<file path="config.mk">
export PLATFORM = asap7
export DESIGN_NAME = cell_bist_ctrl
export DESIGN_NICKNAME = d
export VERILOG_FILES = /design/src/rtl/cell_bist_pkg.sv /design/src/rtl/cell_bist_settle_timer.sv /design/src/rtl/cell_bist_ctrl.sv
export SDC_FILE = /design/constraint.sdc
export NUM_CORES = 1
export LEC_CHECK = 0
export ABC_AREA = 1
export BUFFER_PORTS_ARGS = -buffer_cell BUFx3_ASAP7_75t_R
export CORE_ASPECT_RATIO = 0.8
export CORE_MARGIN = 0.75
export CORE_UTILIZATION = 35
export CORNER = WC
export DETAILED_ROUTE_END_ITERATION = 16
export PLACE_DENSITY = 0.53
export SYNTH_ARGS = -nofsm -noshare
export SYNTH_HDL_FRONTEND = slang
export SYNTH_SLANG_ARGS = --single-unit
</file>
<file path="constraint.sdc">
# times in ps, capacitances in fF
create_clock -name clk -period 395 [get_ports clk]
set_input_delay 19.75 -clock clk [delete_from_list [all_inputs] [get_ports clk]]
set_output_delay 19.75 -clock clk [all_outputs]
set_load 1 [all_outputs]
</file>
<file path="src/rtl/cell_bist_pkg.sv">
// Shared types and constants for the cell BIST sequencer.
//   cell_bist_state_t : sequencer state encoding
//   TT_*              : expected truth tables, bit i = expected Y for pattern i
//   TIMER_W           : width of the settle timer
package cell_bist_pkg;

  typedef enum logic [1:0] {
    IDLE   = 2'd0,
    APPLY  = 2'd1,
    SAMPLE = 2'd2,
    DONE   = 2'd3
  } cell_bist_state_t;

  localparam logic [3:0] TT_NAND2 = 4'b0111;
  localparam logic [3:0] TT_NOR2  = 4'b0001;
  localparam logic [1:0] TT_INV   = 2'b01;

  localparam int unsigned TIMER_W = 8;

endpackage

</file>
<file path="src/rtl/cell_bist_settle_timer.sv">
// Loadable down-counter that times how long stim is held before sampling.
// Ports:
//   clk, rst  : clock, synchronous active-high reset
//   load      : load load_val (takes priority over dec)
//   load_val  : reload value
//   dec       : decrement by one, saturating at zero
//   zero_c    : combinational flag, count is zero
module cell_bist_settle_timer
  import cell_bist_pkg::*;
(
  input  logic               clk,
  input  logic               rst,
  input  logic               load,
  input  logic [TIMER_W-1:0] load_val,
  input  logic               dec,
  output logic               zero_c
);

  logic [TIMER_W-1:0] cnt;

  // Count register
  always_ff @(posedge clk) begin
    if (rst) begin
      cnt <= '0;
    end else if (load) begin
      cnt <= load_val;
    end else if (dec && (cnt != '0)) begin
      cnt <= cnt - 1'b1;
    end
  end

  assign zero_c = (cnt == '0);

endmodule

</file>
<file path="src/rtl/cell_bist_ctrl.sv">
// BIST sequencer for one library cell: walks every input pattern in ascending
// order, waits SETTLE_CYCLES, samples the cell output against TT and reports
// pass/fail, the number of failing patterns and the first failing pattern.
// Optional build macro: CELL_BIST_STOP_ON_FAIL_EN ends the run at the first
// mismatch.
// Ports:
//   clk, rst    : clock, synchronous active-high reset
//   start       : begin a run (honoured in IDLE or DONE only)
//   y_in        : cell output under test
//   stim        : cell input drive (stim[0]=A, stim[1]=B)
//   busy        : run in progress
//   done        : run finished, held until start or rst
//   pass        : no mismatches in the last run (valid with done)
//   fail_count  : number of mismatching patterns
//   first_fail  : index of the first mismatching pattern
module cell_bist_ctrl
  import cell_bist_pkg::*;
#(
  parameter int unsigned          N_IN          = 2,
  parameter int unsigned          SETTLE_CYCLES = 3,
  parameter logic [2**N_IN-1:0]   TT            = TT_NAND2
) (
  input  logic                         clk,
  input  logic                         rst,
  input  logic                         start,
  input  logic                         y_in,
  output logic [N_IN-1:0]              stim,
  output logic                         busy,
  output logic                         done,
  output logic                         pass,
  output logic [$clog2(2**N_IN+1)-1:0] fail_count,
  output logic [N_IN-1:0]              first_fail
);

  localparam int unsigned       FCW         = $clog2(2**N_IN+1);
  localparam logic [N_IN-1:0]   PAT_LAST    = '1;
  localparam logic [TIMER_W-1:0] SETTLE_LOAD = TIMER_W'(SETTLE_CYCLES - 1);

  cell_bist_state_t state, state_nxt;
  logic [N_IN-1:0]  pattern, pattern_nxt;
  logic [N_IN-1:0]  stim_nxt;
  logic             busy_nxt, done_nxt, pass_nxt;
  logic [FCW-1:0]   fail_count_nxt;
  logic [N_IN-1:0]  first_fail_nxt;
  logic             timer_load, timer_dec, timer_zero_c;
  logic             mismatch_c;

  cell_bist_settle_timer u_timer (
    .clk      (clk),
    .rst      (rst),
    .load     (timer_load),
    .load_val (SETTLE_LOAD),
    .dec      (timer_dec),
    .zero_c   (timer_zero_c)
  );

  assign mismatch_c = (y_in != TT[pattern]);

  // State and output registers
  always_ff @(posedge clk) begin
    if (rst) begin
      state      <= IDLE;
      pattern    <= '0;
      stim       <= '0;
      busy       <= 1'b0;
      done       <= 1'b0;
      pass       <= 1'b0;
      fail_count <= '0;
      first_fail <= '0;
    end else begin
      state      <= state_nxt;
      pattern    <= pattern_nxt;
      stim       <= stim_nxt;
      busy       <= busy_nxt;
      done       <= done_nxt;
      pass       <= pass_nxt;
      fail_count <= fail_count_nxt;
      first_fail <= first_fail_nxt;
    end
  end

  // Next-state and next-output logic
  always_comb begin
    state_nxt      = state;
    pattern_nxt    = pattern;
    stim_nxt       = stim;
    busy_nxt       = busy;
    done_nxt       = done;
    pass_nxt       = pass;
    fail_count_nxt = fail_count;
    first_fail_nxt = first_fail;
    timer_load     = 1'b0;
    timer_dec      = 1'b0;

    case (state)
      IDLE, DONE: begin
        if (start) begin
          state_nxt      = APPLY;
          pattern_nxt    = '0;
          stim_nxt       = '0;
          busy_nxt       = 1'b1;
          done_nxt       = 1'b0;
          fail_count_nxt = '0;
          first_fail_nxt = '0;
          timer_load     = 1'b1;
        end
      end

      APPLY: begin
        if (timer_zero_c) begin
          state_nxt = SAMPLE;
        end else begin
          timer_dec = 1'b1;
        end
      end

      SAMPLE: begin
        if (mismatch_c) begin
          fail_count_nxt = fail_count + 1'b1;
          if (fail_count == '0) begin
            first_fail_nxt = pattern;
          end
        end
`ifdef CELL_BIST_STOP_ON_FAIL_EN
        if (mismatch_c || (pattern == PAT_LAST)) begin
`else
        if (pattern == PAT_LAST) begin
`endif
          state_nxt = DONE;
          stim_nxt  = '0;
          busy_nxt  = 1'b0;
          done_nxt  = 1'b1;
          pass_nxt  = (fail_count_nxt == '0);
        end else begin
          state_nxt   = APPLY;
          pattern_nxt = pattern + 1'b1;
          stim_nxt    = pattern + 1'b1;
          timer_load  = 1'b1;
        end
      end

      default: begin
        state_nxt = IDLE;
      end
    endcase
  end

endmodule
</file>
==> reports/results.txt, run 1 <==
unrepaired setup endpoints after global routing -> no
share of layout cells above drive strength 1 -> 30.0%
Layout Nets -> 185
clock power share -> 19.2%
Total GRT Usage -> 5.42%
syn nets -> 160
Final Hold Slack -> 3.19 ps
TritonCTS clock tree -> built
Final Cycle Share -> 94.1%
initial core utilization -> 35.7%
critical path class -> flop to flop
Avg WL per Cell -> 1.39 um
CP endpoint kind -> flop
CP max-delay cell -> DFFHQNx2
leakage -> 270 nW
most frequent cell after synthesis -> AOI21x1
Die X -> 9.71 um
final worst path period need -> 372 ps
HPWL after detailed placement -> 256 um
max-slew violation count -> 0
ys async rst share -> 0%
sequential area share after synthesis -> 34.0%
global-route wire length before repair -> 561 um
Core Region -> 52.8 sq um
pin count of the biggest net entering global routing -> 14
max-cap viol count -> 0
WL final -> 318 um
Die Area -> 78.4 sq um
vias in the first global route -> 1222
combinational power share -> 31.7%
Overflow after GRT -> 0
slowest stage delay, CP -> 132 ps
Clk Latency, worst-skew pair -> 75 ps
Flop pwr share -> 49.1%
Synth Flop Type -> DFFHQNx1
Peak VDD IR -> 1.37 mV
# setup viols final -> 0
Synth warnings -> 1
Synth Instances -> 156
#FFs+latches synth -> 22
Mapped Area -> 18.9 sq um
H-tree depth -> 1
Ant. Diodes -> 0
I/O pin count -> 14
Max Freq -> 2690 MHz
outcome -> finished clean
Worst Path Arrival -> 422 ps
Power Internal -> 0.0000790 W
vias per std cell -> 5.74
root buf cell -> BUFx2
Worst EP required -> 445 ps
ANT nets after route -> 0
Clock Path Buffers -> 2
Synth-to-Final Area Change -> 17.8%
crit-path max FO -> 6
clock-pin slew on the worst setup and hold paths -> 66 ps
Sum Neg Setup Slack -> 0 ps
largest cells by area after synthesis -> DFFHQNx1, AOI21x1, OAI21x1
slew margin rel. -> 64.8%
Vias -> 1309
most frequent cells after synthesis -> AOI21x1, INVx1, DFFHQNx1
CP Launch Type -> flop
Sw Ratio -> 35.5%
Iteration-0 DRC Markers -> 7
Synth area leader -> DFFHQNx1
Worst-Margin Slew -> 113 ps
buffer count from post-CTS setup fixing -> 0
Die Y -> 8.07 um
gpl congestion -> 0.539
Yosys top cell area share -> 34.0%
Power Dens Cells -> 5530 nW/um^2
Final Hold Vio Count -> 0
Cell variety after synth -> 23
Port Buffers -> 13
TritonCTS buffer count -> 3
# fillers -> 272
TritonRoute pass-1 iters -> 2
average size of a mapped cell -> 0.121 sq um
DR DRC count -> 0
CP cell instances -> NAND2x2 -> AND3x1 -> AOI21x1 -> INVx1 -> OAI21x1 -> NOR2x1
# clock sinks -> 22
Tightest Hold Check Type -> input port to flop
row count -> 24
final setup skew -> 11.1 ps
Sw Pwr -> 0.0000437 W
==> cell usage in the layout, fill, tap and decap left out, drive strengths merged <==
cell type	synthesis	layout
AND2	10	10
NAND2	20	20
NOR2	14	14
OA21	2	2
AOI21	26	26
DFFHQN	22	22
NAND3	1	1
AND3	4	4
AND4	1	1
INV	28	29
XOR2	2	2
AO21	7	7
OR2	2	2
BUF	2	25
OR3	2	2
OAI21	12	12
AOI211	1	1
==> stage by stage <==
| stage | worst slack [ps] | instances | total power [W] | util [%] | instance area, sq um |
|---|---|---|---|---|---|
| finish | 23.1 | 228 | 0.000123 | 42.1 | 22.2 |
| CTS | 18.4 | 228 | 0.000124 | 42.1 | 22.2 |
| global placement | 32.0 | 221 | 0.000101 | 41.1 | 21.7 |
| detailed placement | 32.1 | 221 | 0.000101 | 41.1 | 21.7 |
| global route | 2.88 | 228 | 0.000128 | 42.1 | 22.2 |
| floorplan | 32.6 | 156 | 0.0000940 | - | 18.9 |
==> final timing paths <==
check	startpoint	end	slack, ps	cells past startpoint
worst max-delay path	state[1]	first_fail[1]	23	6
worst min-delay path	start	state[0]	3	5
worst min register to register	first_fail[0]	first_fail[0]	78	1
worst max register to register	state[1]	first_fail[1]	23	6
==> routing by layer <==
metal	wire length, um	track usage [%]	vias up
M2	152	13.7	707
M5	5	1.09	0
M6	0	0	0
M7	0	0	-
M4	22	2.09	8
M3	138	9.42	51
M1	-	-	543
==> sequential cells by signal, indices dropped and copies added, names as in the netlist, 2 cells and up <==
register     flops
first_fail       2
fail_count       3
stim             2
u_timer.cnt      8
state            2
pattern          2
==> cell families after synthesis <==
family,after synthesis,share of synthesized area [%]
AOI/OAI and AO/OA,48,28.7
and+or+nand+nor,54,27.6
DFF,22,34.0
xor gates and xnor gates,2,1.70
buffers and inverters,30,7.95
==> repair_timing <==
| action | in CTS | in global routing |
|---|---|---|
| setup endpoints to repair | 0 | 1 |
| hold endpoints to repair | 8 | 0 |
| hold buffers | 3 | 0 |
| resized for setup | 0 | 1 |
==> area by class of cell <==
| cell class | count | area, sq um | area share (%) |
|---|---|---|---|
| Multi-Input combinational cell | 104 | 11.0 | 49.3 |
| Sequential cell | 22 | 6.43 | 28.9 |
| Timing Repair Buffer | 22 | 1.81 | 8.13 |
| Tap cell | 48 | 1.40 | 6.30 |
| Inverter | 28 | 1.34 | 6.03 |
| Clock buffer | 3 | 0.219 | 0.984 |
| Clock inverter | 1 | 0.0729 | 0.328 |
==> worst max-delay path, delay by kind of cell (launching register included) <==
| family | cells | cell delay, ps |
|---|---|---|
| AOI/OAI and AO/OA | 2 | 59 |
| buffers and inverters | 1 | 24 |
| DFF | 1 | 132 |
| and+or+nand+nor | 3 | 131 |
==> power by group through the flow <==
| stage | sequential, W | combinational (W) | clock (W) |
|---|---|---|---|
| floorplan | 0.0000619 | 0.0000321 | 0 |
| global placement | 0.0000625 | 0.0000387 | 0 |
| detailed placement | 0.0000625 | 0.0000389 | 0 |
| CTS | 0.0000603 | 0.0000394 | 0.0000241 |
| global route | 0.0000607 | 0.0000417 | 0.0000257 |
| finish | 0.0000603 | 0.0000390 | 0.0000236 |
(Power assumes the default switching activity.)
==> inputs of run 2 (changes only) <==
- ABC_AREA: 1 -> not set
==> reports/results.txt, run 2 <==
Setup WS pre-CTS -> 44.8 ps
Worst EP required -> 445 ps
Avg WL per Cell -> 1.54 um
largest cells by area after synthesis -> DFFHQNx1, OA21x2, AOI21x1
Core Region -> 49.6 sq um
Sw Pwr -> 0.0000358 W
Port Buffers -> 13
Worst-Margin Slew -> 109 ps
Power Dens Cells -> 5390 nW/um^2
TritonCTS buffer count -> 3
Placed Area -> 20.3 sq um
row count -> 23
Synth area leader -> DFFHQNx1
Sum Neg Setup Slack -> 0 ps
global-route wire length before repair -> 516 um
#FFs+latches synth -> 22
Sw Ratio -> 31.8%
syn nets -> 141
unrepaired setup endpoints after global routing -> no
Tightest Hold Check Type -> input port to flop
Mapped Area -> 18.1 sq um
clock power share -> 20.9%
Die Y -> 7.93 um
outcome -> finished clean
Synth-to-Final Area Change -> 15.1%
crit-path max FO -> 8
commonest non-fill, non-tap cell in the layout -> DFFHQNx1
CP endpoint kind -> flop
slew margin rel. -> 66.1%
Ant. Diodes -> 0
final setup skew -> 8.60 ps
Layout Nets -> 162
Overflow after GRT -> 0
average size of a mapped cell -> 0.132 sq um
leakage -> 267 nW
Final Hold Vio Count -> 0
# clock sinks -> 22
CP cell instances -> INVx1 -> AND3x1 -> OR3x1 -> AOI21x1
H-tree depth -> 1
max FFs per register -> 8
Iteration-0 DRC Markers -> 32
most frequent cells after synthesis -> DFFHQNx1, INVx1, OA21x2
TritonRoute pass-1 iters -> 2
WL final -> 312 um
Vias -> 1258
clock-pin slew on the worst setup and hold paths -> 63 ps
most frequent cells in the layout -> DFFHQNx1, INVx1, BUFx2, BUFx3, OA21x2
gpl congestion -> 0.518
buffer count from post-CTS setup fixing -> 0
Worst Path Arrival -> 411 ps
combinational power share -> 27.2%
Design Area, Final -> 20.8 sq um
ys async rst share -> 0%
hold-fix buffer count after cts -> 3
Peak VDD IR -> 2.28 mV
max-cap viol count -> 0
initial core utilization -> 36.5%
Final Cycle Share -> 91.5%
pin count of the biggest net entering global routing -> 14
root buf cell -> BUFx2
Synth Flop Type -> DFFHQNx1
Largest regs -> u_timer.cnt x8, fail_count x3
Die X -> 9.54 um
Final Hold Slack -> 5.91 ps
TritonCTS clock tree -> built
Most flops, register -> u_timer.cnt
CP bufs+invs -> 1
Power Internal -> 0.0000764 W
Clock Path Buffers -> 2
Max Freq -> 2770 MHz
I/O pin count -> 14
post-cts gate resize count -> 0
Yosys top cell area share -> 35.4%
HPWL after detailed placement -> 234 um
delay-heaviest family, CP -> simple AND/OR/NAND/NOR gates
slowest stage delay, CP -> 123 ps
Flop pwr share -> 51.9%
Clk Latency, worst-skew pair -> 73 ps
Synth warnings -> 1
Die Area -> 75.7 sq um
critical path class -> flop to flop
vias in the first global route -> 1116
fin util -> 42.0%
Final Worst Setup Slack -> 33.6 ps
most frequent cell after synthesis -> DFFHQNx1
share of layout cells above drive strength 1 -> 40.1%
CP max-delay cell -> DFFHQNx1
Cell variety after synth -> 31
CP Launch Type -> flop
Total GRT Usage -> 5.47%
vias per std cell -> 6.20
DR DRC count -> 0
max-slew violation count -> 0
sequential area share after synthesis -> 35.4%
Synth Instances -> 137
final worst path period need -> 361 ps
# setup viols final -> 0
ANT nets after route -> 0
-- run 2: cell count changes after synthesis, moves of 4 or more --
cell     change
NAND2x1      -8
OR3x1        +5
AOI21x1     -18
OAI21x1     -11
OA211x2      +8
NOR2x1      -10
AND2x2       -4
OA21x2       +9
INVx1        -4
NAND2x2      -5
-- run 2: stage by stage --
step                      total power, W  cells
after global placement         0.0000908    196
final                           0.000112    203
after CTS                       0.000114    203
after detailed placement       0.0000906    196
after global routing            0.000117    203
after floorplan                0.0000871    137
-- run 2: power by group through the flow --
| stage | logic [W] | clock network [W] | registers (W) |
|---|---|---|---|
| 2_1_floorplan | 0.0000271 | 0 | 0.0000599 |
| 3_3_place_gp | 0.0000303 | 0 | 0.0000605 |
| 3_5_place_dp | 0.0000301 | 0 | 0.0000605 |
| 4_1_cts | 0.0000306 | 0.0000247 | 0.0000583 |
| 5_1_grt | 0.0000324 | 0.0000259 | 0.0000586 |
| 6_report | 0.0000306 | 0.0000235 | 0.0000583 |
-- run 2: final timing paths --
path / startpoint / endpoint / slack, ps / cells after the start
setup / recovery: state[0] / u_timer.cnt[2] / 34 / 4
hold reg to reg: u_timer.cnt[7] / u_timer.cnt[7] / 79 / 1
hold / removal: start / state[1] / 6 / 4
setup reg to reg: state[0] / u_timer.cnt[2] / 34 / 4
-- run 2: logic make-up after synthesis --
family	count (synthesis)	share of synthesized area [%]
compound gates	40	27.1
xor+xnor	4	3.54
fa+ha+maj	1	0.725
buf+inv	27	9.02
flops	22	35.4
simple gates	43	24.2
-- run 2: metal layers --
layer	wire (um)	vias up	global-route usage [%]	share of wire, %
M1	-	521	-	-
M2	154	665	14.4	49
M3	124	65	8.96	40
M4	26	7	1.99	8.3
M5	7	0	1.38	2.2
M6	0	0	0	0
M7	0	-	0	0
-- run 2: final cells by class --
cell class              instances  area (sq um)
well taps                      46          1.34
flip-flops and latches         22          6.42
repair buffers                 23          1.87
multi-input cells              88          10.1
fillers                       234          28.8
clock buffers                   3         0.219
inverters                      20         0.875
clock inverters                 1        0.0729
-- run 2: tightest hold or removal path, delay by kind of cell --
family	cells	cell delay [ps]
AO/OA/AOI/OAI	2	33
buffers and inverters	2	56
